===== config.mk =====
export PLATFORM = ihp-sg13g2
export DESIGN_NAME = pong_match_controller
export DESIGN_NICKNAME = d
export VERILOG_FILES = /design/src/rtl/pong_pkg.sv /design/src/rtl/pong_edge_detect.sv /design/src/rtl/pong_match_controller.sv
export SDC_FILE = /design/constraint.sdc
export NUM_CORES = 1
export LEC_CHECK = 0
export ABC_AREA = 1
export BUFFER_PORTS_ARGS = -buffer_cell sg13g2_buf_1
export CORE_AREA = 22 22 87 90
export DETAILED_ROUTE_END_ITERATION = 12
export DIE_AREA = 0 0 109 112
export PLACE_DENSITY = 0.73
export RECOVER_POWER = 100
export SETUP_SLACK_MARGIN = 0.02
export SLEW_MARGIN = 10
export SYNTH_ARGS = -nofsm -noshare
export SYNTH_HDL_FRONTEND = slang
export SYNTH_HIERARCHICAL = 1
export SYNTH_SLANG_ARGS = --single-unit

===== constraint.sdc =====
create_clock -name game_clk -period 2.14 [get_ports game_clk]
set_input_delay 0 -clock game_clk [delete_from_list [all_inputs] [get_ports game_clk]]
set_output_delay 0 -clock game_clk [all_outputs]
set_load 0.03 [all_outputs]

===== src/rtl/pong_pkg.sv =====
// Shared encodings and defaults for the pong match-level sequencer.
package pong_pkg;

    typedef enum logic [2:0] {
        ST_IDLE  = 3'd0,
        ST_SERVE = 3'd1,
        ST_PLAY  = 3'd2,
        ST_POINT = 3'd3,
        ST_OVER  = 3'd4
    } pong_state_e;

    localparam logic DIR_TO_A = 1'b0;
    localparam logic DIR_TO_B = 1'b1;

    localparam int PONG_WIN_SCORE   = 5;
    localparam int PONG_SCORE_W     = 3;
    localparam int PONG_SERVE_TICKS = 60;
    localparam int PONG_TIMER_W     = 8;

endpackage


===== src/rtl/pong_edge_detect.sv =====
// One-cycle rising-edge detector; the previous-level register clears on async reset.
module pong_edge_detect (
    input  logic i_clk,
    input  logic i_rst_n,
    input  logic i_level,
    output logic o_rise
);

    logic r_prev;

    // Remember last cycle's level so a rise is seen exactly once.
    always_ff @(posedge i_clk or negedge i_rst_n) begin
        if (!i_rst_n) begin
            r_prev <= 1'b0;
        end else begin
            r_prev <= i_level;
        end
    end

    assign o_rise = i_level & ~r_prev;

endmodule


===== src/rtl/pong_match_controller.sv =====
// Match sequencer: scores, serve delay, serve direction, match end.
// Optional build macro PONG_PAUSE_EN adds a pause input and paused output.
module pong_match_controller
    import pong_pkg::*;
#(
    parameter int WIN_SCORE   = PONG_WIN_SCORE,
    parameter int SERVE_TICKS = PONG_SERVE_TICKS,
    parameter int SCORE_W     = PONG_SCORE_W
) (
    input  logic               game_clk,
    input  logic               reset,
    input  logic               start,
    input  logic               lossA,
    input  logic               lossB,
`ifdef PONG_PAUSE_EN
    input  logic               pause,
    output logic               paused,
`endif
    output logic [SCORE_W-1:0] scoreA,
    output logic [SCORE_W-1:0] scoreB,
    output logic               ball_hold,
    output logic               serve_dir,
    output logic               winnerA,
    output logic               winnerB,
    output logic [2:0]         state
);

    localparam int                    TIMER_W    = PONG_TIMER_W;
    localparam logic [TIMER_W-1:0]    SERVE_LOAD = TIMER_W'(SERVE_TICKS - 1);
    localparam logic [TIMER_W-1:0]    TIMER_ZERO = TIMER_W'(0);
    localparam logic [SCORE_W-1:0]    WIN_S      = SCORE_W'(WIN_SCORE);
    localparam logic [SCORE_W-1:0]    SCORE_ONE  = SCORE_W'(1);
    localparam logic [SCORE_W-1:0]    SCORE_ZERO = SCORE_W'(0);

    pong_state_e          r_state;
    logic [SCORE_W-1:0]   r_score_a;
    logic [SCORE_W-1:0]   r_score_b;
    logic [TIMER_W-1:0]   r_timer;
    logic                 r_ball_hold;
    logic                 r_serve_dir;
    logic                 r_winner_a;
    logic                 r_winner_b;
    logic                 r_paused;

    pong_state_e          w_state_nxt;
    logic [SCORE_W-1:0]   w_score_a_nxt;
    logic [SCORE_W-1:0]   w_score_b_nxt;
    logic [TIMER_W-1:0]   w_timer_nxt;
    logic                 w_ball_hold_nxt;
    logic                 w_serve_dir_nxt;
    logic                 w_winner_a_nxt;
    logic                 w_winner_b_nxt;
    logic                 w_start_rise;
    logic                 w_loss_a_rise;
    logic                 w_loss_b_rise;
    logic                 w_freeze;
    logic                 w_match_won;

    pong_edge_detect u_start_edge (
        .i_clk   (game_clk),
        .i_rst_n (reset),
        .i_level (start),
        .o_rise  (w_start_rise)
    );

    pong_edge_detect u_loss_a_edge (
        .i_clk   (game_clk),
        .i_rst_n (reset),
        .i_level (lossA),
        .o_rise  (w_loss_a_rise)
    );

    pong_edge_detect u_loss_b_edge (
        .i_clk   (game_clk),
        .i_rst_n (reset),
        .i_level (lossB),
        .o_rise  (w_loss_b_rise)
    );

`ifdef PONG_PAUSE_EN
    assign w_freeze = pause & ((r_state == ST_SERVE) | (r_state == ST_PLAY));
    assign paused   = r_paused;
`else
    assign w_freeze = 1'b0;
`endif

    assign w_match_won = (r_score_a == WIN_S) | (r_score_b == WIN_S);

    // Next-state and next-output decode; illegal codes behave as IDLE.
    always_comb begin
        w_state_nxt     = r_state;
        w_score_a_nxt   = r_score_a;
        w_score_b_nxt   = r_score_b;
        w_timer_nxt     = r_timer;
        w_serve_dir_nxt = r_serve_dir;
        w_winner_a_nxt  = r_winner_a;
        w_winner_b_nxt  = r_winner_b;

        case (r_state)
            ST_SERVE: begin
                if (w_freeze) begin
                    w_timer_nxt = r_timer;
                end else if (r_timer == TIMER_ZERO) begin
                    w_state_nxt = ST_PLAY;
                end else begin
                    w_timer_nxt = r_timer - TIMER_W'(1);
                end
            end
            ST_PLAY: begin
                if (w_freeze) begin
                    w_state_nxt = ST_PLAY;
                end else if (w_loss_a_rise && w_loss_b_rise) begin
                    w_state_nxt = ST_POINT;
                end else if (w_loss_a_rise) begin
                    w_score_b_nxt   = (r_score_b >= WIN_S) ? WIN_S : r_score_b + SCORE_ONE;
                    w_serve_dir_nxt = DIR_TO_A;
                    w_state_nxt     = ST_POINT;
                end else if (w_loss_b_rise) begin
                    w_score_a_nxt   = (r_score_a >= WIN_S) ? WIN_S : r_score_a + SCORE_ONE;
                    w_serve_dir_nxt = DIR_TO_B;
                    w_state_nxt     = ST_POINT;
                end else begin
                    w_state_nxt = ST_PLAY;
                end
            end
            ST_POINT: begin
                if (w_match_won) begin
                    w_state_nxt    = ST_OVER;
                    w_winner_a_nxt = (r_score_a == WIN_S);
                    w_winner_b_nxt = (r_score_b == WIN_S);
                end else begin
                    w_state_nxt = ST_SERVE;
                    w_timer_nxt = SERVE_LOAD;
                end
            end
            ST_OVER: begin
                if (w_start_rise) begin
                    w_state_nxt    = ST_IDLE;
                    w_winner_a_nxt = 1'b0;
                    w_winner_b_nxt = 1'b0;
                end else begin
                    w_state_nxt = ST_OVER;
                end
            end
            default: begin
                if (w_start_rise) begin
                    w_state_nxt   = ST_SERVE;
                    w_score_a_nxt = SCORE_ZERO;
                    w_score_b_nxt = SCORE_ZERO;
                    w_timer_nxt   = SERVE_LOAD;
                end else begin
                    w_state_nxt = ST_IDLE;
                end
            end
        endcase

        // Hold is registered together with the state it belongs to.
        w_ball_hold_nxt = (w_state_nxt != ST_PLAY) | w_freeze;
    end

    // Match state register bank.
    always_ff @(posedge game_clk or negedge reset) begin
        if (!reset) begin
            r_state     <= ST_IDLE;
            r_score_a   <= SCORE_ZERO;
            r_score_b   <= SCORE_ZERO;
            r_timer     <= TIMER_ZERO;
            r_ball_hold <= 1'b1;
            r_serve_dir <= DIR_TO_B;
            r_winner_a  <= 1'b0;
            r_winner_b  <= 1'b0;
            r_paused    <= 1'b0;
        end else begin
            r_state     <= w_state_nxt;
            r_score_a   <= w_score_a_nxt;
            r_score_b   <= w_score_b_nxt;
            r_timer     <= w_timer_nxt;
            r_ball_hold <= w_ball_hold_nxt;
            r_serve_dir <= w_serve_dir_nxt;
            r_winner_a  <= w_winner_a_nxt;
            r_winner_b  <= w_winner_b_nxt;
            r_paused    <= w_freeze;
        end
    end

    assign scoreA    = r_score_a;
    assign scoreB    = r_score_b;
    assign ball_hold = r_ball_hold;
    assign serve_dir = r_serve_dir;
    assign winnerA   = r_winner_a;
    assign winnerB   = r_winner_b;
    assign state     = r_state;

endmodule


==> results of run 1 <==
==> area by class of cell <==
class / count / area, um^2 / area share (%)
multi-input cells: 93 / 824 / 34.3
clock buffers: 5 / 45.4 / 1.89
repair buffers: 24 / 201 / 8.39
flip-flops and latches: 24 / 1180 / 49.0
inverters: 27 / 154 / 6.42
==> worst max-delay path by stage <==
stage	end	slack, ns	start	cells past startpoint
2_1_floorplan	r_timer[6]$_DFFE_PN0P_	1.08	state[2]$_DFF_PN0_	8
3_3_place_gp	r_timer[6]$_DFFE_PN0P_	1.02	r_timer[1]$_DFFE_PN0P_	7
3_5_place_dp	r_timer[1]$_DFFE_PN0P_	0.98	r_timer[1]$_DFFE_PN0P_	7
4_1_cts	r_timer[1]$_DFFE_PN0P_	0.95	r_timer[1]$_DFFE_PN0P_	7
5_1_grt	r_timer[1]$_DFFE_PN0P_	0.69	r_timer[1]$_DFFE_PN0P_	7
6_report	ball_hold$_DFF_PN1_	0.84	r_timer[1]$_DFFE_PN0P_	7
==> logic make-up (layout without fill, tap and decap cells) <==
logic type / after synthesis / count (layout) / share of synthesized area (%)
DFF: 24 / 24 / 53.6
xor gates and xnor gates: 1 / 1 / 0.662
buffers and inverters: 29 / 56 / 8.11
and+or+nand+nor: 65 / 65 / 26.2
AOI/OAI and AO/OA: 27 / 27 / 11.4
==> routing by layer <==
metal	up-vias	part of all wire, %	GRT usage [%]
Metal1	545	-	-
Metal2	433	55	11.3
Metal3	8	44	6.36
Metal4	0	1.1	0
Metal5	-	0	0
==> layout by cell type, fill, tap and decap left out, types with 3 or more instances in the layout <==
master,count
dlygate4sd3_1,3
buf_1,21
nand2b_1,4
nand4_1,3
nand2_1,19
nor2_2,4
nand3_1,10
dfrbpq_1,24
buf_2,5
nor3_1,5
a21oi_1,17
inv_1,23
nor2_1,13
o21ai_1,8
inv_2,4
nand3b_1,4
nor2b_1,3
==> metrics by stage <==
| stage | cell area [um^2] | setup slack [ns] |
|---|---|---|
| after floorplan | 2190 | 1.08 |
| after global placement | 2320 | 1.02 |
| after detailed placement | 2320 | 0.975 |
| after CTS | 2410 | 0.946 |
| after global routing | 2400 | 0.693 |
| final | 2400 | 0.838 |
==> state kept, by name (all words and copies together), names as in the netlist <==
signal / cells
r_timer: 8
winnerA: 1
state: 3
scoreB: 3
u_loss_a_edge/r_prev: 1
winnerB: 1
u_start_edge/r_prev: 1
scoreA: 3
serve_dir: 1
u_loss_b_edge/r_prev: 1
ball_hold: 1
==> power groups by stage <==
stage	clock network, W	registers, W	logic (W)
4_1_cts	0.000136	0.000749	0.000277
3_3_place_gp	0	0.000757	0.000260
6_report	0.000134	0.000746	0.000269
2_1_floorplan	0	0.000776	0.000188
3_5_place_dp	0	0.000761	0.000271
5_1_grt	0.000152	0.000751	0.000303
==> critical path: cells and delay by family, from the launching register on <==
| family | cells | cell delay, ns |
|---|---|---|
| and+or+nand+nor | 6 | 0.84 |
| AOI/OAI and AO/OA | 1 | 0.14 |
| DFF | 1 | 0.21 |
==> impl_metrics.tcl, run 1 <==
set metrics [dict create \
    critPathKind "register to register" \
    postCtsSetupRepairBufs 0 \
    fin_worst_skew_ns 0.00890 \
    routedLengthmetal2_um 1860 \
    cts_max_path_buffers 2 \
    grt_pass1_vias 1014 \
    maxSlewHeadroom_pct 87.6 \
    vias_per_cell 5.70 \
    firstDrtPassIters 4 \
    dp.cells 165 \
    cts_hold_buf 3 \
    cpMaxStageDelayCell "dfrbpq_1" \
    antenna_left 0 \
    setup_viol 0 \
    synthTopCellsByCount "dfrbpq_1 (24), inv_1 (23), nand2_1 (19)" \
    cp_common_cell "nand3_1" \
    reg2reg_depth 7 \
    synth_area_um2 2190 \
    synth_area_per_cell_um2 15.0 \
    power_density_nw_per_um2 479 \
    antenna_cells 0 \
    drv_fanout 0 \
    regToRegStartpoint "r_timer[1]$_DFFE_PN0P_" \
    clk_latency_ns 0.20 \
    yosysMostFrequentCell "dfrbpq_1" \
    power_switching_share_pct 25.6 \
    clkSinkCount 24 \
    ios 18 \
    route.metal4.wl_um 36 \
    overflow 0 \
    taps 0 \
    syn_nets 151 \
    reg2reg_slack_ns 0.84 \
    drtIter0Drc 32 \
    rr_endpoint "ball_hold$_DFF_PN1_" \
    cts_max_level 2 \
    drcViolationCount 0 \
    cts_resized 0 \
    rsz0062_at_grt "no" \
    cp_data_required_time_ns 2.21 \
    port_buffers 17 \
    finalCriticalPeriod_ns 1.30 \
    yosysWarnings 6 \
    power_frac_clock_pct 11.7 \
    drive_gt1_share_pct 7.51 \
    max-vdd-ir-drop_mv 5.30 \
    synthTopCellsByArea "dfrbpq_1 (54%), a21oi_1 (7.0%), nand2_1 (6.3%)" \
    fin_hold_ws_ns 0.0691 \
    power_frac_comb_pct 23.4 \
    worstHoldPathType "input pin to asynchronous set/reset pin" \
    die_w_um 109 \
    pwr-share-seq_pct 64.9 \
    ys_seq_area_share_pct 53.6 \
    yosysTopAreaCell "dfrbpq_1" \
    design.core.area_um2 4160 \
    metal3_length_um 1490 \
    worstPathArrival_ns 1.38 \
    gp_routability_congestion 0.501 \
    wirelength_um 3380 \
    cp_cell_sequence "nor2_1 -> nand3_1 -> nor2b_1 -> nand3_1 -> o21ai_1 -> nand3_1 -> nor2_1" \
    power.internal_w 0.000855 \
    die_h_um 112 \
    numCtsBuffers 5 \
    fmax_mhz 768 \
    synth-main-ff-cell "dfrbpq_1" \
    status "finished clean" \
    worst_pin_slew_ns 0.312 \
    drv_cap 0 \
    route.vias.total 986 \
    post-dp-hpwl_um 2720 \
    grt_pass1_wl_um 5780 \
    grt_max_degree 9 \
    p_switching_w 0.000294 \
    rows 17 \
    cp-end-kind "register" \
    p_leak_nw 120 \
    antenna_found_initial 0 \
    post_drt_wl_per_cell_um 19.5 \
    synth_cell_types 21 \
    grt_use_total_pct 4.24 \
    finalCritPeriodShare_pct 60.8 \
    path_clk_slew_ns 0.07 \
    cts_tree "done" \
    n_fill_cell 233 \
    tns_ns 0 \
    fin_util_pct 57.6 \
    worstPathMaxFanout 5 \
    power_w 0.00115 \
    layout.nets 180 \
    cts-root-buf "buf_2" \
    ys_ff_latch 24 \
    die_area_um2 12200 \
    critical-path-max-stage-delay_ns 0.21 \
    final_cells 173 \
    synth_top_area_share_pct 53.6 \
    start_kind "register" \
    drv_slew 0 \
    syn2layout_area_growth_pct 9.52 \
    hold_viol 0 \
    start_util_pct 52.6 \
    synthCells 146 \
]
No activity file was read; power rests on OpenSTA's default activity.
==> run 2, diff against run 1 <==
==> constraint.sdc (replaced) <==
create_clock -name game_clk -period 1.3 [get_ports game_clk]
set_input_delay 0 -clock game_clk [delete_from_list [all_inputs] [get_ports game_clk]]
set_output_delay 0 -clock game_clk [all_outputs]
set_load 0.03 [all_outputs]
==> impl_metrics.tcl, run 2 (synthesis gave the netlist of run 1 again) <==
set metrics [dict create \
    reg2reg_depth 8 \
    design.core.area_um2 4160 \
    antenna_found_initial 0 \
    layout.nets 183 \
    cts_max_level 2 \
    setup_viol 0 \
    power_density_nw_per_um2 780 \
    cts_resized 0 \
    layout_commonest_cell "dfrbpq_1" \
    regMostFlops "r_timer" \
    rsz0062_at_grt "no" \
    cp_data_required_time_ns 1.39 \
    clkSinkCount 24 \
    final_cells 176 \
    taps 0 \
    ios 18 \
    overflow 0 \
    drcViolationCount 0 \
    firstDrtPassIters 4 \
    finalCriticalPeriod_ns 1.18 \
    vias_per_cell 5.57 \
    worstPathMaxFanout 8 \
    cts_tree "done" \
    grt_pass1_wl_um 5600 \
    post_drt_wl_per_cell_um 19.0 \
    largest_register_ffs 8 \
    worstHoldPathType "input pin to asynchronous set/reset pin" \
    gp_routability_congestion 0.505 \
    post-dp-hpwl_um 2610 \
    dp_slack_ns 0.106 \
    finalCritPeriodShare_pct 91.1 \
    fin_worst_skew_ns 0.00547 \
    maxSlewHeadroom_pct 90.7 \
    antenna_left 0 \
    cp-end-kind "register" \
    start_util_pct 52.6 \
    regToRegStartpoint "r_timer[1]$_DFFE_PN0P_" \
    p_leak_nw 115 \
    rr_endpoint "r_timer[6]$_DFFE_PN0P_" \
    n_fill_cell 246 \
    die_area_um2 12200 \
    critPathKind "register to register" \
    tns_ns 0 \
    worst_pin_slew_ns 0.233 \
    reg2reg_slack_ns 0.12 \
    drtIter0Drc 17 \
    drv_cap 0 \
    rows 17 \
    power_w 0.00191 \
    drv_fanout 0 \
    antenna_cells 0 \
    syn2layout_area_growth_pct 11.5 \
    cts-root-buf "buf_2" \
    grt_max_degree 9 \
    status "finished clean" \
    cts_max_path_buffers 2 \
    start_kind "register" \
    die_h_um 112 \
    drive_gt1_share_pct 9.66 \
    wirelength_um 3350 \
    worstPathArrival_ns 1.28 \
    grt_pass1_vias 1026 \
    drv_slew 0 \
    route.vias.total 981 \
    final_cell_mix "dfrbpq_1 (24), inv_1 (23), buf_1 (23)" \
    numCtsBuffers 5 \
    port_buffers 17 \
    fmax_mhz 844 \
    path_clk_slew_ns 0.07 \
    max-vdd-ir-drop_mv 9.51 \
    die_w_um 109 \
    grt_use_total_pct 4.18 \
    finalWorstSetupSlack_ns 0.116 \
    hold_viol 0 \
    crit_start "r_timer[1]$_DFFE_PN0P_" \
    clk_latency_ns 0.21 \
    dp.cells 165 \
]
run 2: timing repair:
item	CTS	global route
setup endpoints to repair	0	9
hold buffers	3	0
setup buffers	0	3
endpoints found under the hold margin	3	0
run 2: report_power, final:
part	internal, W	total (W)	switching (W)
Combinational	0.000175	0.000454	0.000279
Clock	0.0000769	0.000223	0.000146
Sequential	0.00117	0.00123	0.0000595
Total	0.00142	0.00191	0.000484
run 2: stage by stage:
step	hold slack, ns	utilization (%)	instance area, um^2
3_3_place_gp	0.106	55.7	2320
2_1_floorplan	0.0322	-	2190
3_5_place_dp	0.106	55.7	2320
5_1_grt	0.139	58.7	2440
4_1_cts	0.134	58.0	2410
6_report	0.127	58.7	2440
run 2: area by class of cell:
| class | instances | area, um^2 | area share (%) |
|---|---|---|---|
| Multi-Input combinational cell | 93 | 838 | 34.3 |
| Inverter | 27 | 154 | 6.31 |
| Clock buffer | 5 | 45.4 | 1.86 |
| Timing Repair Buffer | 27 | 230 | 9.43 |
| Sequential cell | 24 | 1180 | 48.1 |
run 2: how the worst max path moves through the flow:
stage                                         to  slack (ns)
after detailed placement  r_timer[3]$_DFFE_PN0P_        0.11
after CTS                 r_timer[3]$_DFFE_PN0P_        0.09
after floorplan           r_timer[6]$_DFFE_PN0P_        0.24
after global routing      r_timer[6]$_DFFE_PN0P_       0.007
final                     r_timer[6]$_DFFE_PN0P_        0.12
after global placement    r_timer[3]$_DFFE_PN0P_        0.16
run 2: critical path, stage by stage, from the launching register on:
cell      delay (ns)
dfrbpq_1        0.21
nor2_2          0.11
nand4_1         0.17
nor3_2          0.13
nand3_1         0.14
nand3_1         0.09
buf_4           0.13
nand2_1         0.06
nand2_1         0.04
run 2: routing by layer:
| metal | vias to the layer above | wire length (um) | GRT usage [%] |
|---|---|---|---|
| Metal1 | 551 | - | - |
| Metal5 | - | 0 | 0 |
| Metal4 | 0 | 77 | 0 |
| Metal2 | 408 | 1830 | 10.3 |
| Metal3 | 22 | 1450 | 6.88 |
